### config.mk
export PLATFORM = ihp-sg13g2
export DESIGN_NAME = switch_block_corner_cfg
export DESIGN_NICKNAME = d
export VERILOG_FILES = /design/src/rtl/switch_block_corner_cfg.sv
export SDC_FILE = /design/constraint.sdc
export NUM_CORES = 1
export LEC_CHECK = 0
export ABC_AREA = 1
export BUFFER_PORTS_ARGS = -buffer_cell sg13g2_buf_2
export CAP_MARGIN = 20
export CORE_MARGIN = 25
export CORE_UTILIZATION = 50
export CTS_CLUSTER_DIAMETER = 80
export DETAILED_ROUTE_END_ITERATION = 10
export GPL_ROUTABILITY_DRIVEN = 0
export PLACE_DENSITY = 0.82
export SYNTH_ARGS = -nofsm -noshare
export SYNTH_HDL_FRONTEND = slang
export SYNTH_SLANG_ARGS = --single-unit
### constraint.sdc
create_clock -name clk -period 1.35 [get_ports clk]
set_input_delay 0.0675 -clock clk [delete_from_list [all_inputs] [get_ports clk]]
set_output_delay 0.0675 -clock clk [all_outputs]
set_load 0.01 [all_outputs]
### src/rtl/switch_block_corner_cfg.sv
// Corner switch block: right-side and top-side tracks cross-connected through a
// serially loaded, length-checked configuration with a fixed corner pattern at reset.
module switch_block_corner_cfg #(
  parameter int CHANNEL_ONEWAY_WIDTH = 4,
  parameter int REGISTERED_OUT       = 0
) (
  input  logic                            clk,
  input  logic                            rst_n,
  input  logic [CHANNEL_ONEWAY_WIDTH-1:0] right_in,
  input  logic [CHANNEL_ONEWAY_WIDTH-1:0] top_in,
  output logic [CHANNEL_ONEWAY_WIDTH-1:0] right_out,
  output logic [CHANNEL_ONEWAY_WIDTH-1:0] top_out,
  input  logic                            cfg_en,
  input  logic                            cfg_in,
  output logic                            cfg_out,
  input  logic                            cfg_load,
  output logic                            cfg_done,
  output logic                            cfg_err
);

  localparam int W        = CHANNEL_ONEWAY_WIDTH;
  localparam int IDX_W    = $clog2(W);
  localparam int SEL_W    = IDX_W + 1;
  localparam int CFG_BITS = 2 * W * SEL_W;
  localparam int CNT_W    = $clog2(CFG_BITS + 2);

  localparam logic [CNT_W-1:0] CNT_FULL = CNT_W'(CFG_BITS);
  localparam logic [CNT_W-1:0] CNT_SAT  = CNT_W'(CFG_BITS + 1);
  localparam logic [SEL_W-1:0] W_SEL    = SEL_W'(W);

  // Field k (both directions) is enabled with source index (W-2-k) mod W.
  function automatic logic [CFG_BITS-1:0] corner_pattern();
    logic [CFG_BITS-1:0] p;
    int j;
    p = '0;
    for (int k = 0; k < 2 * W; k++) begin
      j = k % W;
      p[k*SEL_W +: SEL_W] = {1'b1, IDX_W'((j <= W - 2) ? (W - 2 - j) : (W - 1))};
    end
    return p;
  endfunction

  localparam logic [CFG_BITS-1:0] ACT_RST = corner_pattern();

  function automatic logic pick(input logic [W-1:0] src, input logic [SEL_W-1:0] f);
    if (f[SEL_W-1] && ({1'b0, f[IDX_W-1:0]} < W_SEL)) return src[f[IDX_W-1:0]];
    return 1'b0;
  endfunction

  typedef enum logic {RUN, SHIFT} state_e;

  state_e              state_q, state_d;
  logic [CFG_BITS-1:0] sh_q, sh_d;
  logic [CFG_BITS-1:0] act_q, act_d;
  logic [CNT_W-1:0]    cnt_q, cnt_d;
  logic                cfg_done_q, cfg_done_d;
  logic                cfg_err_q, cfg_err_d;
  logic [W-1:0]        right_out_d, top_out_d;

  always_ff @(posedge clk or negedge rst_n) begin
    if (!rst_n) begin
      state_q    <= RUN;
      sh_q       <= '0;
      act_q      <= ACT_RST;
      cnt_q      <= '0;
      cfg_done_q <= 1'b0;
      cfg_err_q  <= 1'b0;
    end else begin
      state_q    <= state_d;
      sh_q       <= sh_d;
      act_q      <= act_d;
      cnt_q      <= cnt_d;
      cfg_done_q <= cfg_done_d;
      cfg_err_q  <= cfg_err_d;
    end
  end

  always_comb begin
    state_d    = state_q;
    sh_d       = sh_q;
    act_d      = act_q;
    cnt_d      = cnt_q;
    cfg_done_d = 1'b0;
    cfg_err_d  = cfg_err_q;

    case (state_q)
      RUN:     if (cfg_en)   state_d = SHIFT;
      SHIFT:   if (cfg_load) state_d = RUN;
      default: state_d = RUN;
    endcase

    // A load wins over a simultaneous shift; sh is kept so a repeat load fails.
    if (cfg_load) begin
      cnt_d = '0;
      if (cnt_q == CNT_FULL) begin
        act_d      = sh_q;
        cfg_done_d = 1'b1;
      end else begin
        cfg_err_d = 1'b1;
      end
    end else if (cfg_en) begin
      sh_d = {sh_q[CFG_BITS-2:0], cfg_in};
      if (cnt_q != CNT_SAT) cnt_d = cnt_q + CNT_W'(1);
    end
  end

  always_comb begin
    right_out_d = '0;
    top_out_d   = '0;
    for (int k = 0; k < W; k++) begin
      right_out_d[k] = pick(top_in, act_q[k*SEL_W +: SEL_W]);
      top_out_d[k]   = pick(right_in, act_q[(k+W)*SEL_W +: SEL_W]);
    end
  end

  generate
    if (REGISTERED_OUT != 0) begin : g_reg
      logic [W-1:0] right_out_q, top_out_q;
      always_ff @(posedge clk or negedge rst_n) begin
        if (!rst_n) begin
          right_out_q <= '0;
          top_out_q   <= '0;
        end else begin
          right_out_q <= right_out_d;
          top_out_q   <= top_out_d;
        end
      end
      assign right_out = right_out_q;
      assign top_out   = top_out_q;
    end else begin : g_comb
      assign right_out = right_out_d;
      assign top_out   = top_out_d;
    end
  endgenerate

  assign cfg_out  = sh_q[CFG_BITS-1];
  assign cfg_done = cfg_done_q;
  assign cfg_err  = cfg_err_q;

endmodule
# Word level (Yosys, flattened, before mapping)
# Index checks and enable logic that the tools add are counted.
# classes
n_mux	45
n_bitwise	2
reduce_logical	6
eq_ne	2
add_sub_neg	1
magnitude_cmp	8
# op_table
cell	count
2-to-1 mux 1 bit	34
less-than comparator 2 x 3 -> 1 bit, second input constant	8
binary-select mux 1 bit (select 2 bit)	8
2-to-1 mux 5 bit	3
AND reduction 2 bit	4
adder 5 x 1 -> 5 bit, second input constant	1
== test 5 bit, second input constant	1
!= test 5 bit, second input constant	1
nonzero test 2 bit	2
NOT 1 bit	2
# word_totals
in_bits	13
ff_bits	55

# Logic depth before layout (Yosys ltp)
# Gate-level depths: netlist of run 1.
# logic_depth
word_depth	4
depth_mapped	7

# Worst setup path after synthesis of run 1
# No wires, ideal clock.
# synth_path
path_kind	register to register
start	reg cnt_q[2]
end	reg act_q[5]
path_stages_with_launch	8
arrival_time_ps	713
path_slack_ps	511
period_less_slack_ps	839
n_path_buf	3
path_cell_list	dfrbpq_1 inv_4 nor2b_2 nand3_1 buf_4 buf_8 buf_8 o21ai_1
# synth_between
elab_chain_cells	2
# synth_lines
item	line_no	text
start: declaration	55	logic [CNT_W-1:0] cnt_q, cnt_d;
start signal: assignment	72	cnt_q <= cnt_d;
== test 5 bit	95	if (cnt_q == CNT_FULL) begin
AND reduction 2 bit (no line)	n/a	
end signal: assignment	71	act_q <= act_d;
end: declaration	54	logic [CFG_BITS-1:0] act_q, act_d;
# No other way between the ends.
# A chain may end at the register's enable or synchronous reset.

# Worst setup path in the final report of run 1
# layout_path
start	reg cnt_q[1]
end	reg act_q[7]
# The elaborated chain is that of the path after synthesis.

==> flow_metrics.tcl, run 1 <==
set metrics [dict create \
    status "finished, final reports clean" \
    cts_tree "done" \
    hold_violations 0 \
    ys_warn_count 1 \
    overflow 0 \
    antenna_cells 0 \
    min_path_type "primary input to flop" \
    totalWireLength_um 6664 \
    vdd_drop_max_mv 4.238 \
    pwr-share-seq_pct 75.4 \
    dpl_cell_area_sq_mm 0.004678 \
    grt_pass1_vias 1880 \
    ys_seq_area_share_pct 61.41 \
    start_kind "flop" \
    power_frac_comb_pct 8.0 \
    core_area_sq_mm 0.008448 \
    syn_to_final_growth_pct 10.46 \
    clock-sinks 55 \
    synth_cells 252 \
    die_area_sq_mm 0.02064 \
    intPower_w 0.002828 \
    insertion_delay_ns 0.23 \
    die_y_um 143.7 \
    final_antenna_net_count 0 \
    place_ws_ns 0.2572 \
    synth_top_area_cell "dfrbpq_1" \
    initial_core_util_pct 51.93 \
    route.detailed.drc 0 \
    worstMarginPinSlew_ns 0.2107 \
    vias 1811 \
    dr.pass1.iters 4 \
    fanout_violations 0 \
    final_nets 318 \
    fmax_ghz 0.9239 \
    switchingPower_w 0.0005509 \
    critPathKind "flop to flop" \
    fin_tns_setup_ns 0 \
    cts_hold_buf 2 \
    num_io_pins 24 \
    dr.first_iter.drc_count 125 \
    cts_made_buffers 9 \
    power_density_mw_per_mm2 697.2 \
    antenna_found_initial 0 \
    synth_area_sq_mm 0.004387 \
    fin_util_pct 57.37 \
    wl_metal3_um 2709 \
    required_ns 1.44 \
    rsz0062_at_grt "false" \
    post_drt_wl_per_cell_um 21.92 \
    rows 24 \
    drive_gt1_share_pct 12.17 \
    setup_viol 0 \
    clkPwrFrac_pct 16.6 \
    arrival_ns 1.17 \
    ys_top_cells_by_count "nand2_1 (56), dfrbpq_1 (55), o21ai_1 (51)" \
    portBuffers 23 \
    h-tree-depth 3 \
    cts.clk_slew.worst_paths_ns 0.05 \
    syn-num-nets 265 \
    slew_headroom_pct 91.59 \
    synth.avg_cell_area_sq_um 17.41 \
    nFillCells 460 \
    wirelength_metal2_um 3844 \
    synth.most_common_cell "nand2_1" \
    cts.repair.resized 0 \
    cts_root_buf "buf_4" \
    via_per_inst 5.957 \
    critPathMaxFanout 8 \
    dp_hpwl_um 5280 \
    grt_pass1_wl_um 11040 \
    taps 0 \
    clockBufferDepth 2 \
    grt_usage_pct 4.740 \
    finalInstanceArea_sq_mm 0.004846 \
    skew_ns 0.004423 \
    finalCritPeriodShare_pct 80.18 \
    swShare_pct 16.31 \
    grt_max_degree 9 \
    cap_violations 0 \
    critical_path.endpoint_type "flop" \
    synth_area_leaders "dfrbpq_1 (61%), o21ai_1 (11%), nand2_1 (9.3%), a21oi_1 (5.6%), mux2_1 (3.3%)" \
    yosys.area.top_type_share_pct 61.41 \
    p_total_w 0.003379 \
    setup_ws_ns 0.2676 \
    die_x_um 143.7 \
    cts_setup_buffers 0 \
    ys_ff_latch 55 \
    p_leak_nw 247.2 \
    slew_violations 0 \
    ys_types 17 \
    dr_wl_metal4_um 110 \
    fin_crit_ns 1.082 \
    ys.flop_type "dfrbpq_1" \
]
## cells by family (layout without fill, tap and decap cells)
group | count (synthesis) | after routing | synth area share [%]
DFF | 55 | 55 | 61.41
AOI/OAI and AO/OA | 79 | 79 | 16.42
and+or+nand+nor | 77 | 77 | 13.15
buffers and inverters | 33 | 85 | 5.707
muxes | 8 | 8 | 3.309
## critical path, stage by stage (launching register included)
cell and delay (ns):
dfrbpq_1 0.21, nor2_1 0.14, nand3_1 0.19, buf_2 0.15
buf_1 0.14, o21ai_1 0.12
## path summary, 6_finish.rpt
path	start	depth (start not counted)	endpoint	slack, ns
max reg2reg	cnt_q[1]	5	act_q[7]	0.27
min reg2reg	sh_q[22]	1	act_q[22]	0.28
min	cfg_en	3	cnt_q[1]	0.05
max	cnt_q[1]	5	act_q[7]	0.27
min in group asynchronous	rst_n	1	sh_q[9]	0.06
max in group asynchronous	rst_n	3	act_q[17]	0.77
## final cells by class
type	instances	area, sq um	area share, %
flip-flops and latches	55	2694	55.60
repair buffers	52	442.7	9.135
inverters	23	130.6	2.696
clock buffers	9	130.6	2.696
multi-input cells	164	1442	29.76
clock inverters	1	5.443	0.1123
## state kept, by name (all words and copies together) (netlist names)
register	count
act_q	24
sh_q	24
cnt_q	5
cfg_done	1
cfg_err	1
## metrics by stage
stage,std cells,hold WS [ns]
after floorplan,252,0.1202
after global placement,292,0.2301
after detailed placement,292,0.2355
after CTS,304,0.04405
after global routing,304,0.03838
final,304,0.05204
## routing by layer
metal | part of all wire [%] | GRT usage (%)
Metal2 | 58 | 13.02
Metal3 | 41 | 6.664
Metal4 | 1.7 | 0.04578
Metal5 | 0 | 0
## power by group through the flow
stage	sequential [W]	clock (W)	combinational, W
after global placement	0.00257	0	0.000254
after global routing	0.00256	0.000634	0.000306
after detailed placement	0.00258	0	0.000268
after CTS	0.00255	0.000578	0.000273
after floorplan	0.00255	0	0.000163
final	0.00255	0.000561	0.000270
## layout by cell type (no fill, tap or decap), drive strengths merged, types with 3 or more instances in the layout
cell type,Yosys,layout
inv,23,24
nor2,13,13
dfrbpq,55,55
nor2b,3,3
a21oi,27,27
buf,10,59
o21ai,51,51
mux2,8,8
nand2,56,56
nand3,3,3
Power figures use the tool's default switching activity.
==> inputs of run 2 (changes only) <==
- clock period: 1.35 -> 1.1 ns (I/O delays scaled with it)
==> flow_metrics.tcl, run 2 (same netlist as run 1, synthesis figures left out) <==
set metrics [dict create \
    die_y_um 143.7 \
    min_path_type "primary input to async pin" \
    grt_usage_pct 4.586 \
    cts_made_buffers 9 \
    dr.pass1.iters 4 \
    dp_hpwl_um 5068 \
    via_per_inst 6.010 \
    dr.first_iter.drc_count 107 \
    dpl_cell_area_sq_mm 0.004678 \
    cts_setup_buffers 0 \
    final_nets 315 \
    hold_violations 0 \
    grt_pass1_vias 1902 \
    required_ns 1.20 \
    die_x_um 143.7 \
    r2r_start "cnt_q[2]" \
    finalCritPeriodShare_pct 88.74 \
    cts.clk_slew.worst_paths_ns 0.05 \
    setup_viol 0 \
    final_common_cell "nand2_1" \
    skew_ns 0.004715 \
    post_drt_wl_per_cell_um 21.51 \
    place_ws_ns 0.07835 \
    worstMarginPinSlew_ns 0.2377 \
    fmax_ghz 1.024 \
    insertion_delay_ns 0.23 \
    fanout_violations 0 \
    vdd_drop_max_mv 6.129 \
    antenna_cells 0 \
    setup_ws_ns 0.1239 \
    portBuffers 23 \
    rows 24 \
    placed_cells 289 \
    h-tree-depth 3 \
    drive_gt1_share_pct 15.95 \
    r2r-end "act_q[7]" \
    clock-sinks 55 \
    fin_crit_ns 0.9761 \
    critical_path.endpoint_type "flop" \
    final_antenna_net_count 0 \
    instances_no_fill 301 \
    slew_headroom_pct 90.52 \
    start_kind "flop" \
    critPathKind "flop to flop" \
    grt_max_degree 9 \
    p_leak_nw 249.2 \
    layout_common_cells "nand2_1 (56), dfrbpq_1 (55), o21ai_1 (51), buf_2 (35), a21oi_1 (27)" \
    vias 1809 \
    initial_core_util_pct 51.93 \
    grt_pass1_wl_um 10740 \
    taps 0 \
    overflow 0 \
    critPathMaxFanout 8 \
    arrival_ns 1.08 \
    antenna_found_initial 0 \
    core_area_sq_mm 0.008448 \
    cts_tree "done" \
    whs_ns 0.04217 \
    syn_to_final_growth_pct 10.67 \
    status "finished, final reports clean" \
    power_density_mw_per_mm2 854.5 \
    finalInstanceArea_sq_mm 0.004855 \
    cap_violations 0 \
    clockBufferDepth 2 \
    fin_tns_setup_ns 0 \
    rsz0062_at_grt "false" \
    cts_root_buf "buf_4" \
    route.detailed.drc 0 \
    slew_violations 0 \
    num_io_pins 24 \
    ff2ff_path_depth 6 \
    top_regs "act_q (24), sh_q (24), cnt_q (5)" \
    totalWireLength_um 6474 \
    die_area_sq_mm 0.02064 \
    rrSetupSlack_ns 0.12 \
]
run 2: cell count changes in the layout (fill, tap and decap cells not counted), sizes merged:
cell  change
buf       -3
run 2: metrics by stage:
stage / power, W / util [%]
4_1_cts: 0.004178 / 57.37
3_3_place_gp: 0.003467 / 55.37
3_5_place_dp: 0.003491 / 55.37
6_report: 0.004149 / 57.47
5_1_grt: 0.004299 / 57.47
2_1_floorplan: 0.003325 / -
run 2: worst max-delay path by stage:
stage / from / endpoint / slack [ns] / cells past startpoint
global placement: cnt_q[2] / act_q[10] / 0.14 / 6
CTS: cnt_q[3] / act_q[12] / 0.06 / 6
global route: cnt_q[3] / act_q[12] / 0.009 / 6
finish: cnt_q[2] / act_q[7] / 0.12 / 6
floorplan: cnt_q[2] / act_q[5] / 0.26 / 7
detailed placement: cnt_q[3] / act_q[12] / 0.08 / 6
run 2: timing repair:
item / CTS / global route
setup endpoints to repair: 0 / 13
gates resized for setup: 0 / 5
hold endpoints to repair: 3 / 0
hold buffers: 2 / 0
run 2: layout make-up:
type / count / area (sq um)
fillers: 452 / 3593
flip-flops and latches: 55 / 2694
multi-input cells: 164 / 1442
repair buffers: 49 / 451.8
clock buffers: 9 / 130.6
inverters: 23 / 130.6
clock inverters: 1 / 5.443
run 2: critical path, stage by stage (launching register included):
cell	delay (ns)
dfrbpq_1	0.21
inv_4	0.03
nor2b_2	0.12
nand3_1	0.13
buf_2	0.14
buf_2	0.12
o21ai_1	0.09
run 2: where the power goes:
part           internal [W]  total (W)  switching, W
combinational      0.000157   0.000331      0.000174
clock              0.000304   0.000698      0.000394
sequential          0.00301    0.00312      0.000108
run 2: layer usage:
layer	up-vias	global-route usage, %	routed length [um]
Metal5	-	0	0
Metal1	976	-	-
Metal2	806	12.20	3656
Metal3	27	6.787	2695
Metal4	0	0	122
==> inputs of run 3 (changes only) <==
--- a/config.mk
+++ b/config.mk
@@ -11,3 +11,3 @@
 export CORE_MARGIN = 25
-export CORE_UTILIZATION = 50
+export CORE_UTILIZATION = 35
 export CTS_CLUSTER_DIAMETER = 80
@@ -15,3 +15,3 @@
 export GPL_ROUTABILITY_DRIVEN = 0
-export PLACE_DENSITY = 0.82
+export PLACE_DENSITY = 0.63
 export SYNTH_ARGS = -nofsm -noshare
==> constraint.sdc (replaced) <==
create_clock -name clk -period 1.1 [get_ports clk]
set_input_delay 0.22 -clock clk [delete_from_list [all_inputs] [get_ports clk]]
set_output_delay 0.22 -clock clk [all_outputs]
set_load 0.01 [all_outputs]
==> flow_metrics.tcl, run 3 (same netlist as run 1, synthesis figures left out) <==
set metrics [dict create \
    arrival_ns 0.81 \
    rows 29 \
    power_density_mw_per_mm2 838.8 \
    fin_crit_ns 1.032 \
    slew_headroom_pct 92.31 \
    final_nets 320 \
    taps 0 \
    via_per_inst 5.863 \
    critical_path.endpoint_type "primary output" \
    dr.pass1.iters 4 \
    h-tree-depth 3 \
    die_x_um 162.0 \
    cts_hold_buf 0 \
    drive_gt1_share_pct 17.97 \
    clockBufferDepth 2 \
    cts.clk_slew.worst_paths_ns 0.05 \
    syn_to_final_growth_pct 12.99 \
    grt_max_degree 9 \
    rsz0062_at_grt "true" \
    critPathMaxFanout 5 \
    instances_no_fill 306 \
    antenna_found_initial 0 \
    critPathKind "flop to primary output" \
    required_ns 0.88 \
    nFillCells 760 \
    grt_pass1_wl_um 10590 \
    start_kind "flop" \
    cap_violations 0 \
    placed_cells 293 \
    dr.first_iter.drc_count 90 \
    die_y_um 162.0 \
    fmax_ghz 0.9688 \
    dp_hpwl_um 4899 \
    grt_usage_pct 3.565 \
    core_area_sq_mm 0.01221 \
    vias 1794 \
    p_total_w 0.004158 \
    route.detailed.drc 0 \
    clock-sinks 55 \
    num_io_pins 24 \
    regArea_sq_mm 0.002707 \
    slew_violations 0 \
    cts_made_buffers 9 \
    portBuffers 23 \
    finalCritPeriodShare_pct 93.84 \
    antenna_cells 0 \
    skew_ns 0.001890 \
    layout_common_cells "nand2_1 (56), o21ai_1 (51), dfrbpq_1 (48), buf_2 (28), a21oi_1 (25)" \
    multi_input_area_sq_mm 0.001453 \
    fanout_violations 0 \
    hold_violations 0 \
    final_antenna_net_count 0 \
    insertion_delay_ns 0.23 \
    final_common_cell "nand2_1" \
    vdd_drop_max_mv 4.244 \
    min_path_type "primary input to flop" \
    worstMarginPinSlew_ns 0.1927 \
    totalWireLength_um 6396 \
    overflow 0 \
    setup_viol 0 \
    top_regs "act_q (24), sh_q (24), cnt_q (5)" \
    post_drt_wl_per_cell_um 20.90 \
    cts_root_buf "buf_4" \
    fin_tns_setup_ns 0 \
    grt_pass1_vias 1833 \
    cts_tree "done" \
    initial_core_util_pct 35.94 \
    p_leak_nw 474.9 \
    status "finished, final reports clean" \
    die_area_sq_mm 0.02623 \
]
[run 3: worst max-delay path, cell delays in order, from the launching register on]
cell and delay [ns]:
dfrbpq_1 0.23, nand2_1 0.07, o21ai_1 0.04, nand2_1 0.06, a21oi_1 0.08, buf_2 0.10
[run 3: path summary, 6_finish.rpt]
| check | start | end | slack (ns) | cells past startpoint |
|---|---|---|---|---|
| worst max register to register | cnt_q[0] | act_q[16] | 0.10 | 6 |
| max in group asynchronous | rst_n | sh_q[7] | 0.58 | 3 |
| min in group asynchronous | rst_n | act_q[3] | 0.23 | 1 |
| worst min-delay path | cfg_load | cnt_q[1] | 0.14 | 2 |
| worst max-delay path | act_q[6] | right_out[2] | 0.07 | 5 |
| worst min register to register | sh_q[22] | act_q[22] | 0.29 | 1 |
[run 3: report_power, final]
group | switching (W) | internal, W
combinational | 0.000173 | 0.000167
clock | 0.000386 | 0.000304
sequential | 0.000112 | 0.00302
total | 0.000671 | 0.00349
[run 3: final cells by class]
class	count	area share (%)
Clock buffer	9	2.635
Timing Repair Buffer	54	10.69
Multi-Input combinational cell	164	29.32
Inverter	23	2.635
Clock inverter	1	0.1098
Sequential cell	55	54.61
[run 3: layer usage]
layer	up-vias	routed length, um	part of all wire [%]	global-route usage, %
Metal1	989	-	-	-
Metal4	0	83	1.3	0
Metal5	-	0	0	0
Metal2	783	3517	55	9.336
Metal3	22	2795	44	5.375
[run 3: stage by stage]
step	hold slack (ns)	util (%)	instance area, sq um	setup WS, ns
after floorplan	0.2577	-	4387	0.2610
after global placement	0.2706	38.93	4752	0.1314
after detailed placement	0.2725	39.11	4774	0.09040
after CTS	0.1305	40.22	4910	0.02593
after global routing	0.1182	40.61	4957	-0.01946
final	0.1421	40.61	4957	0.06779
[run 3: timing repair]
item,CTS,global route
setup endpoints to repair,0,12
hold endpoints to repair,0,0
resized for setup,0,10
setup buffers,0,3
